**src/rtl/mac_dot_product.sv**
```systemverilog
// mac_dot_product
//   Pipelined unsigned multiply-accumulate engine. It accepts LENGTH operand
//   pairs over a valid/ready stream and sums their products. The dot product
//   is then presented on a valid/ready output. After the result handshake the
//   block clears itself and starts the next vector.
//
//   Optional feature macro: MAC_SATURATE_EN
//     defined   : accumulator clamps to all-ones on overflow
//     undefined : accumulator wraps modulo 2^ACC_WIDTH
//   In both builds the sticky overflow flag is set.
//
// Ports
//   clk        clock, rising edge
//   rst        asynchronous active-high reset
//   clear      synchronous abort of the current vector
//   in_valid   operand pair valid
//   in_ready   block can accept an operand pair
//   a, b       operands (WIDTH bits, unsigned)
//   out_valid  result valid
//   out_ready  consumer accepts result
//   result     dot product (ACC_WIDTH bits)
//   overflow   sticky accumulator overflow for the current vector
//
// States
//   ACC | accepting and accumulating terms
//   OUT | holding result until out_ready
module mac_dot_product #(
  parameter int WIDTH     = 8,
  parameter int ACC_WIDTH = 24,
  parameter int LENGTH    = 4,
  parameter int CNT_WIDTH = 8
) (
  input  logic                 clk,
  input  logic                 rst,
  input  logic                 clear,
  input  logic                 in_valid,
  output logic                 in_ready,
  input  logic [WIDTH-1:0]     a,
  input  logic [WIDTH-1:0]     b,
  output logic                 out_valid,
  input  logic                 out_ready,
  output logic [ACC_WIDTH-1:0] result,
  output logic                 overflow
);

  localparam int PW = 2 * WIDTH;
  localparam logic [CNT_WIDTH-1:0] LEN  = CNT_WIDTH'(LENGTH);
  localparam logic [CNT_WIDTH-1:0] LAST = CNT_WIDTH'(LENGTH - 1);

  typedef enum logic {ACC, OUT} state_t;

  state_t               state;
  state_t               state_next;
  logic [PW-1:0]        prod;
  logic                 p_valid;
  logic [CNT_WIDTH-1:0] cnt_in;
  logic [CNT_WIDTH-1:0] cnt_acc;
  logic [ACC_WIDTH-1:0] acc;
  logic [ACC_WIDTH:0]   sum;
  logic                 carry;
  logic                 last_term;
  logic                 handshake;
  logic                 accept;

  // One extra bit on the add exposes the carry used for overflow detection.
  always_comb begin
    sum   = {1'b0, acc} + {{(ACC_WIDTH + 1 - PW){1'b0}}, prod};
    carry = sum[ACC_WIDTH];
  end

  always_ff @(posedge clk or posedge rst) begin
    if (rst) state <= ACC;
    else     state <= state_next;
  end

  always_comb begin
    state_next = state;
    in_ready   = 1'b0;
    out_valid  = 1'b0;
    handshake  = 1'b0;
    last_term  = p_valid && (cnt_acc == LAST);
    case (state)
      ACC: begin
        in_ready = (cnt_in < LEN);
        if (last_term) state_next = OUT;
      end
      OUT: begin
        out_valid = 1'b1;
        handshake = out_ready;
        if (out_ready) state_next = ACC;
      end
      default: state_next = ACC;
    endcase
    if (clear) begin
      state_next = ACC;
      handshake  = 1'b0;
    end
  end

  assign accept = in_valid & in_ready;
  assign result = acc;

  always_ff @(posedge clk or posedge rst) begin
    if (rst) begin
      prod     <= '0;
      p_valid  <= 1'b0;
      cnt_in   <= '0;
      cnt_acc  <= '0;
      acc      <= '0;
      overflow <= 1'b0;
    end else if (clear) begin
      prod     <= '0;
      p_valid  <= 1'b0;
      cnt_in   <= '0;
      cnt_acc  <= '0;
      acc      <= '0;
      overflow <= 1'b0;
    end else begin
      p_valid <= accept;
      if (accept) begin
        prod   <= PW'(a) * PW'(b);
        cnt_in <= cnt_in + CNT_WIDTH'(1);
      end
      if (p_valid) begin
        cnt_acc <= cnt_acc + CNT_WIDTH'(1);
        if (carry) begin
          overflow <= 1'b1;
`ifdef MAC_SATURATE_EN
          // Once clamped, any further nonzero add carries again, so the
          // accumulator stays pinned at all-ones for the rest of the vector.
          acc <= '1;
`else
          acc <= sum[ACC_WIDTH-1:0];
`endif
        end else begin
          acc <= sum[ACC_WIDTH-1:0];
        end
      end
      // Result consumed: restart for the next vector.
      if (handshake) begin
        acc      <= '0;
        cnt_in   <= '0;
        cnt_acc  <= '0;
        overflow <= 1'b0;
      end
    end
  end

endmodule

```
**config.mk**
```make
export PLATFORM = ihp-sg13g2
export DESIGN_NAME = mac_dot_product
export DESIGN_NICKNAME = d
export VERILOG_FILES = /design/src/rtl/mac_dot_product.sv
export SDC_FILE = /design/constraint.sdc
export NUM_CORES = 1
export LEC_CHECK = 0
export ABC_AREA = 1
export BUFFER_PORTS_ARGS = -buffer_cell sg13g2_buf_2
export CAP_MARGIN = 20
export CORE_UTILIZATION = 55
export DETAILED_ROUTE_END_ITERATION = 10
export PLACE_DENSITY = 0.76
export SYNTH_ARGS = -nofsm -noshare
export SYNTH_HDL_FRONTEND = slang
export SYNTH_SLANG_ARGS = --single-unit
```
**constraint.sdc**
```tcl
create_clock -name clk -period 5.5 [get_ports clk]
set_input_delay 0.825 -clock clk [delete_from_list [all_inputs] [get_ports clk]]
set_output_delay 0.825 -clock clk [all_outputs]
set_load 0.02 [all_outputs]
```
Word-level counts from Yosys, hierarchy flattened
Index checks and enable logic that the tools add are counted.
- add/sub/neg operators: 3
- multiply operators: 1
- order comparisons: 1
- equal/unequal tests: 1
- multiplexer cells: 24
- bitwise logic cells: 2
- reduce and logical (&&, ||, !) cells: 6
- operators with widths (cell ; count):
    2-to-1 mux 24 bit ; 3
    2-to-1 mux 8 bit ; 6
    2-to-1 mux 16 bit ; 2
    adder 24 x 16 -> 25 bit ; 1
    adder 8 x 1 -> 8 bit (second input constant) ; 2
    multiplier 8 x 8 -> 16 bit ; 1
    2-to-1 mux 1 bit ; 12
    nonzero test 3 bit ; 3
    equality test 8 x 2 -> 1 bit (second input constant) ; 1
    less-than comparator 8 x 3 -> 1 bit (second input constant) ; 1
    one-hot mux 1 bit (2 select lines) ; 1
    AND reduction 2 bit ; 1
    nonzero test 2 bit ; 1
    AND 1 bit ; 1
    logical AND 1 bit ; 1
    inverter 1 bit ; 1
- register bits: 59
- input bits: 21
- output and inout port bits: 27
- logic and storage cells: 45

Depth between registers and ports, before layout
Gate-level depths: netlist (run 1).
- depth in word-level cells: 6
- mapped depth: 33
- gate-level depth less buffers: 32

Least setup slack after synthesis (run 1)
Ideal clock, no wire load.
- kind: input to register
- start: input b[6]
- end: register prod[15]
- setup time: 117 ps
- arrival: 2668 ps
- required time: 5383 ps
- path slack: 2716 ps
- stages on the path: 21
- path buffers: 1
- path through: buf_8 -> nand2_1 -> xor2_1 -> xor2_1 -> xor2_1 -> xor2_1 -> xnor2_1 -> xnor2_1 -> xor2_1 -> xnor2_1 -> xnor2_1 -> nand2_2 -> nand3_1 -> nand3_1 -> nand2_2 -> nand2_2 -> nand2_2 -> nand2_2 -> nand2_2 -> nand2_2 -> nand2_2
- word-level cells in the longest chain between the ends: 3
- ends and longest elaborated chain (what ; line ; RTL):
    from (decl) ; 39 ; input logic [WIDTH-1:0] b,
    multiplier 8 x 8 -> 16 bit ; 121 ; prod <= PW'(a) * PW'(b);
    2-to-1 mux 16 bit ; 120 ; if (accept) begin
    2-to-1 mux 16 bit ; 111 ; end else if (clear) begin
    to (signal assigned) ; 121 ;
    to (decl) ; 54 ; logic [PW-1:0] prod;
No other way between the ends. The select of a mux whose other input is x is not followed.
A chain may end at the register's enable or synchronous reset.

Final worst setup path (run 1)
- start: input b[7]
- end: register prod[15]
The elaborated chain is that of the path after synthesis.

==> flow_summary.ini, run 1 <==
[final_layout]
layout-drive-gt1-share_pct = 14.0
nFillCells = 940
fin_nets = 885
finish.utilization_pct = 60.2
design_area_um2 = 10100
diodes = 0
synthToLayoutAreaGrowth_pct = 6.59

[routing]
dr.max_layer_used = Metal4
vias = 4882
routed_wl_um = 16000
routed_via_density = 5.63
wire_per_inst_um = 18.5
wl_metal4_um = 567
drc_errors = 0
drtIter0Drc = 242
wl_metal3_um = 6350
wl_metal2_um = 9090
final_antenna_net_count = 0
firstDrtPassIters = 5

[setup_path]
cpPeakStageDelay_ns = 0.20
cp_slowest_cell = xor2_1
cp.required_ns = 5.71
critPathLaunchType = input pin
endpoint_kind = flop
rrSetupSlack_ns = 2.91
cpMostUsedCell = nand2_2
cp_max_fo = 8
rr_endpoint = result[23]
reg2reg_from = result[1]
startpoint = b[7]
ff2ff_path_depth = 26
cp.arrival_ns = 3.02
worstSetupPathType = input pin to flop

[global_route]
antenna_found_initial = 0
grt_first_pass_wirelength_um = 27300
grt.overflow.total = 0
grt_pass1_vias = 4765
grt_max_degree = 17
grt_usage_pct = 8.08

[floorplan]
core_area_um2 = 16800
dieArea_um2 = 27600
core.rowCount = 34
ios = 48
num_tap_cells = 0
die_height_um = 166
fp.dieW_um = 166
initial_utilization_pct = 56.5

[timing]
hold_violations = 0
period_share_pct = 51.1
finalSetupViolCount = 0
holdWs_ns = 0.274
rsz0062_at_grt = false
drv_fanout = 1
worst_slew_pin_slew_ns = 0.471
fmax_mhz = 356
slew_headroom_pct = 81.2
finalClockSkew_ns = 0.00789
tns_ns = 0
min_period_ns = 2.81
slew_violations = 0

[yosys]
syn_inst = 801
synth-simple-area-share_pct = 36.7
synth.distinct_cells = 32
netlist_top_cells_count = 189 x nand2_1, 111 x inv_1, 71 x nor2_1
synth_comb_area_leader = simple AND/OR/NAND/NOR gates
avgSynthCellArea_um2 = 11.8
seq_area_frac_synth_pct = 30.5
synth-compound-area-share_pct = 11.0
syn-num-nets = 822
yosysWarnings = 1
yosysTopAreaCell = dfrbpq_1
syn_area_um2 = 9480
synth_top_area_share_pct = 30.5
synth_most_common_cell = nand2_1
synth_seq_cells = 59
synthFlopType = dfrbpq_1
muxShareOfSynthArea_pct = 0
synth-xor-area-share_pct = 11.3
synthTopCellsByArea = dfrbpq_1 31%, nand2_1 14%, inv_1 6.4%

[place]
placed_area_um2 = 9680
place_congestion = 0.485
post-dp-hpwl_um = 13300
port_buffers = 47

[run_status]
outcome = complete, but fails checks
violations = fanout limit

[clocking]
cts_root_buf = buf_4
cts_resized = 0
holdBufCountCts = 0
clkTransAtPathRegs_ns = 0.03
cts_tree = built
clk_latency_ns = 0.33
cts_buffer_depth = 2
cts_buffers = 17
htreeDepth = 4
postCtsSetupBuffers = 0
cts.sinks = 59

[power_and_ir_drop]
max-vdd-ir-drop_mv = 4.38
power.leakage_nw = 465
power_density_nw_per_um2 = 141

[min_path]
hold_end = cnt_in[4]
hp-class = flop to flop
holdPathStages = 1
min_from = cnt_in[4]

[flow_run]
drv_cap = 0
## stage by stage
stage                     worst slack, ns  std cells  total power (W)
after floorplan                      2.72        801          0.00101
after detailed placement             2.35        845          0.00108
after CTS                            2.68        867          0.00142
after global routing                 2.38        867          0.00150
after global placement               2.49        845          0.00106
final                                2.69        867          0.00142
## sequential cells by signal, indices dropped and copies added, names as in the netlist
| register | flops |
|---|---|
| cnt_in | 8 |
| prod | 16 |
| p_valid | 1 |
| state | 1 |
| cnt_acc | 8 |
| overflow | 1 |
| result | 24 |
## placed cells by master (no fill, tap or decap)
cell	count
nor2_1	71
dfrbpq_1	59
nand2_1	189
or2_1	1
nor2_2	7
buf_1	17
o21ai_1	52
nand2b_2	4
inv_1	116
xnor2_1	39
and3_1	1
a21o_1	5
nor4_1	2
inv_2	4
nand3_1	44
a21oi_2	2
nand2_2	38
nor2b_1	17
nand4_1	2
and2_1	10
buf_2	47
buf_8	16
inv_4	1
nand3b_1	4
and2_2	1
a21oi_1	47
nand2b_1	18
a22oi_1	5
nor3_1	12
xor2_1	35
buf_4	1
## per-layer routing
metal	up-vias	track usage, %
Metal2	2092	21.9
Metal4	0	0
Metal1	2663	-
Metal3	127	11.7
Metal5	-	0
## cell families (layout without fill, tap and decap cells)
family | count (synthesis) | after routing
flip-flops | 59 | 59
buffers and inverters | 136 | 202
AO/OA/AOI/OAI | 111 | 111
AND/OR/NAND/NOR | 421 | 421
XOR/XNOR | 74 | 74
## where the power goes
| part | internal (W) | switching [W] | total, W |
|---|---|---|---|
| registers | 0.000640 | 0.0000220 | 0.000662 |
| clock network | 0.000221 | 0.000124 | 0.000345 |
| logic | 0.000168 | 0.000244 | 0.000413 |
## final cells by class
| type | instances | area (µm²) | area share (%) |
|---|---|---|---|
| Clock buffer | 17 | 392 | 3.88 |
| Inverter | 116 | 644 | 6.38 |
| Sequential cell | 59 | 2890 | 28.6 |
| Multi-Input combinational cell | 606 | 5600 | 55.4 |
| Timing Repair Buffer | 64 | 550 | 5.44 |
| Clock inverter | 5 | 27.2 | 0.269 |
## worst max-delay path by stage
stage               endpoint  slack (ns)  depth (start not counted)
detailed placement  prod[15]        2.35                         25
global route        prod[12]        2.38                         22
finish              prod[15]        2.69                         25
CTS                 prod[15]        2.68                         25
global placement    prod[15]        2.49                         25
floorplan           prod[15]        2.72                         21
## worst max-delay path, delay by kind of cell
kind,cells,cell delay (ns)
xor gates and xnor gates,6,0.92
buffers and inverters,1,0.11
and+or+nand+nor,18,1.17
Power figures use the tool's default switching activity.
==> run 2: changes to the inputs <==
Clock period 5.5 ns to 2.9 ns, I/O delays scaled along.
==> flow_summary.ini, run 2 (synthesis gave the netlist of run 1 again) <==
[run_status]
outcome = complete, but fails checks
violations = fanout limit

[clocking]
holdBufCountCts = 0
clk_latency_ns = 0.33
postCtsSetupBuffers = 0
cts_resized = 0
htreeDepth = 4
cts_buffer_depth = 2
clkTransAtPathRegs_ns = 0.03
cts_buffers = 17
cts.sinks = 59
cts_root_buf = buf_4
cts_tree = built

[final_layout]
design_area_um2 = 10100
final_cells = 868
fin_nets = 886
final_common_cell = nand2_1
finish.utilization_pct = 60.3
largest_register_ffs = 24
layout_common_cells = 189 x nand2_1, 116 x inv_1, 71 x nor2_1
diodes = 0
layout-drive-gt1-share_pct = 14.1
synthToLayoutAreaGrowth_pct = 6.68

[place]
port_buffers = 47
place_congestion = 0.488
placed_area_um2 = 9690
post-dp-hpwl_um = 13400
dp_cells = 846

[global_route]
grt_max_degree = 17
antenna_found_initial = 0
grt_pass1_vias = 4746
grt_usage_pct = 8.14
grt_first_pass_wirelength_um = 27200
grt.overflow.total = 0

[routing]
firstDrtPassIters = 4
final_antenna_net_count = 0
wl_metal2_um = 9140
dr.max_layer_used = Metal4
drc_errors = 0
wl_metal3_um = 6500
drtIter0Drc = 219
wire_per_inst_um = 18.9
vias = 4922
routed_wl_um = 16400
routed_via_density = 5.67
wl_metal4_um = 750

[timing]
slew_headroom_pct = 82.1
tns_ns = 0
hold_violations = 0
min_period_ns = 2.51
holdWs_ns = 0.277
worst_slew_pin_slew_ns = 0.449
finalSetupViolCount = 0
finalClockSkew_ns = 0.00813
slew_violations = 0
fmax_mhz = 398
rsz0062_at_grt = false
period_share_pct = 86.7
drv_fanout = 1

[setup_path]
cp_max_fo = 4
critPathLaunchType = flop
worstSetupPathType = flop to flop
cpPeakStageDelay_ns = 0.22
cp.arrival_ns = 2.72
cp_slowest_cell = dfrbpq_1
endpoint_kind = flop
cp.required_ns = 3.11
ff2ff_path_depth = 26
cpMostUsedCell = nand2_2

[floorplan]
fp.dieW_um = 166
die_height_um = 166
ios = 48
num_tap_cells = 0
dieArea_um2 = 27600
core.rowCount = 34
core_area_um2 = 16800
initial_utilization_pct = 56.5

[power_and_ir_drop]
max-vdd-ir-drop_mv = 4.72
power.leakage_nw = 462
power_density_nw_per_um2 = 267

[flow_run]
drv_cap = 0

[min_path]
holdPathStages = 2
hp-class = flop to flop
## run 2: worst max-delay path, delay by kind of cell (launching register included)
family / cells / cell delay (ns)
XOR/XNOR: 1 / 0.14
flip-flops: 1 / 0.22
AO/OA/AOI/OAI: 6 / 0.65
AND/OR/NAND/NOR: 19 / 1.40
## run 2: where the power goes
| part | internal [W] | switching, W |
|---|---|---|
| combinational | 0.000319 | 0.000469 |
| sequential | 0.00121 | 0.0000438 |
| clock | 0.000420 | 0.000235 |
| total | 0.00195 | 0.000748 |
## run 2: path summary, 6_finish.rpt
check / endpoint / slack [ns] / startpoint
max: result[23] / 0.39 / result[1]
min: cnt_in[7] / 0.28 / cnt_in[7]
max reg2reg: result[23] / 0.39 / result[1]
min reg2reg: cnt_in[7] / 0.28 / cnt_in[7]
max in group asynchronous: result[10] / 1.72 / rst
min in group asynchronous: result[4] / 0.42 / rst
## run 2: cell type report
type	count	area [µm²]
multi-input cells	606	5600
repair buffers	65	559
inverters	116	644
flip-flops and latches	59	2890
clock buffers	17	392
fillers	942	6670
clock inverters	5	27.2
## run 2: per-layer routing
layer	global-route usage, %	vias up
Metal1	-	2661
Metal2	21.9	2127
Metal3	11.8	134
Metal4	0	0
Metal5	0	-
## run 2: per-stage QoR
| step | worst slack [ns] | total power (W) |
|---|---|---|
| finish | 0.386 | 0.00270 |
| global route | 0.0632 | 0.00285 |
| CTS | 0.384 | 0.00271 |
| detailed placement | 0.162 | 0.00205 |
| global placement | 0.299 | 0.00201 |
| floorplan | 0.506 | 0.00192 |
==> run 3: changes to the inputs <==
Clock period 2.9 ns to 2.76 ns, I/O delays scaled along.
==> flow_summary.ini, run 3 (synthesis gave the netlist of run 1 again) <==
[routing]
wl_metal3_um = 6360
final_antenna_net_count = 0
wire_per_inst_um = 18.6
drtIter0Drc = 240
firstDrtPassIters = 4
routed_wl_um = 16200
routed_via_density = 5.58
wl_metal2_um = 9330
vias = 4855
drc_errors = 0
wl_metal4_um = 523

[place]
place_congestion = 0.490
port_buffers = 47
dp_cells = 847
post-dp-hpwl_um = 13400

[flow_run]
drv_cap = 0

[final_layout]
final_cells = 870
fin_nets = 888
final_common_cell = nand2_1
diodes = 0
layout-drive-gt1-share_pct = 14.3
synthToLayoutAreaGrowth_pct = 6.91
finish.utilization_pct = 60.4
largest_register_ffs = 24
nFillCells = 946
layout_common_cells = 189 x nand2_1, 116 x inv_1, 71 x nor2_1

[timing]
min_period_ns = 2.51
fmax_mhz = 398
period_share_pct = 91.1
holdWs_ns = 0.280
slew_headroom_pct = 87.2
rsz0062_at_grt = false
hold_violations = 0
slew_violations = 0
finalClockSkew_ns = 0.00332
finalSetupViolCount = 0
drv_fanout = 1
worst_slew_pin_slew_ns = 0.321
tns_ns = 0

[setup_path]
crit_family = simple AND/OR/NAND/NOR gates
cp_num_cells = 26
endpoint_kind = flop
critPathLaunchType = flop
ff2ff_path_depth = 26
cp_slowest_cell = dfrbpq_1
rr_endpoint = result[23]
cpPeakStageDelay_ns = 0.22
cp_max_fo = 4
worstSetupPathType = flop to flop
cp.required_ns = 2.97
reg2reg_from = result[1]
cpMostUsedCell = nand2_2
critPathCapture = result[23]
startpoint = result[1]
path_buf_inv = 0
cp.arrival_ns = 2.72
rrSetupSlack_ns = 0.25

[clocking]
cts_buffers = 17
htreeDepth = 4
clk_latency_ns = 0.33
cts.sinks = 59
cts_root_buf = buf_4
cts_buffer_depth = 2
cts_tree = built
clkTransAtPathRegs_ns = 0.03
holdBufCountCts = 0

[global_route]
grt_pass1_vias = 4812
antenna_found_initial = 0
grt_max_degree = 17
grt_usage_pct = 8.23
grt_first_pass_wirelength_um = 27600
grt.overflow.total = 0

[power_and_ir_drop]
pwr-share-seq_pct = 46.7
p_switching_w = 0.000774
p_sw_share_pct = 27.4
max-vdd-ir-drop_mv = 7.04
p_comb_share_pct = 29.2
power_frac_clock_pct = 24.1
power_density_nw_per_um2 = 279
internal-power_w = 0.00205
power.leakage_nw = 460

[min_path]
min_from = cnt_in[5]
hp-class = flop to flop

[floorplan]
die_height_um = 166
fp.dieW_um = 166
initial_utilization_pct = 56.5
core.rowCount = 34
num_tap_cells = 0
core_area_um2 = 16800
dieArea_um2 = 27600
ios = 48

[run_status]
outcome = complete, but fails checks
violations = fanout limit
-- run 3: changes by cell type in the layout (fill, tap and decap cells not counted), sizes merged --
cell and change:
buf +2
-- run 3: layout make-up --
cell class	count	area (µm²)	area share, %
clock buffers	17	392	3.87
multi-input cells	606	5600	55.3
flip-flops and latches	59	2890	28.5
clock inverters	5	27.2	0.269
repair buffers	67	575	5.68
inverters	116	644	6.36
-- run 3: worst min-delay path by stage --
stage | endpoint | slack, ns | depth (start not counted)
after CTS | cnt_in[0] | 0.27 | 3
after detailed placement | cnt_in[6] | 0.27 | 2
after global placement | cnt_in[4] | 0.27 | 1
after global routing | cnt_in[0] | 0.27 | 3
final | cnt_in[5] | 0.28 | 2
after floorplan | cnt_in[7] | 0.25 | 2
-- run 3: worst reg2reg max path, delay by kind of cell, from the launching register on --
kind                      cells  stage delay (ns)
and+or+nand+nor              19             1.41
AOI/OAI and AO/OA             6             0.62
DFF                           1             0.22
xor gates and xnor gates      1             0.14
-- run 3: timing repair --
action / CTS / global route
setup endpoints to repair: 0 / 4
setup buffers: 0 / 1
resized for setup: 0 / 1
-- run 3: power by group through the flow --
stage	combinational (W)	clock [W]	sequential (W)
3_5_place_dp	0.000824	0	0.00133
4_1_cts	0.000825	0.000693	0.00132
3_3_place_gp	0.000787	0	0.00133
6_report	0.000825	0.000682	0.00132
5_1_grt	0.000934	0.000735	0.00133
2_1_floorplan	0.000692	0	0.00133
-- run 3: routing by layer --
metal / track usage [%] / vias up / part of all wire, %
Metal5: 0 / - / 0
Metal4: 0 / 0 / 3.2
Metal3: 11.6 / 117 / 39
Metal2: 22.7 / 2067 / 58
Metal1: - / 2671 / -
-- run 3: through the flow --
stage,setup slack (ns),power (W),area (µm²)
floorplan,0.387,0.00202,9480
global placement,0.179,0.00212,9700
detailed placement,0.0600,0.00215,9700
CTS,0.206,0.00284,10100
global route,0.00422,0.00300,10100
finish,0.247,0.00283,10100
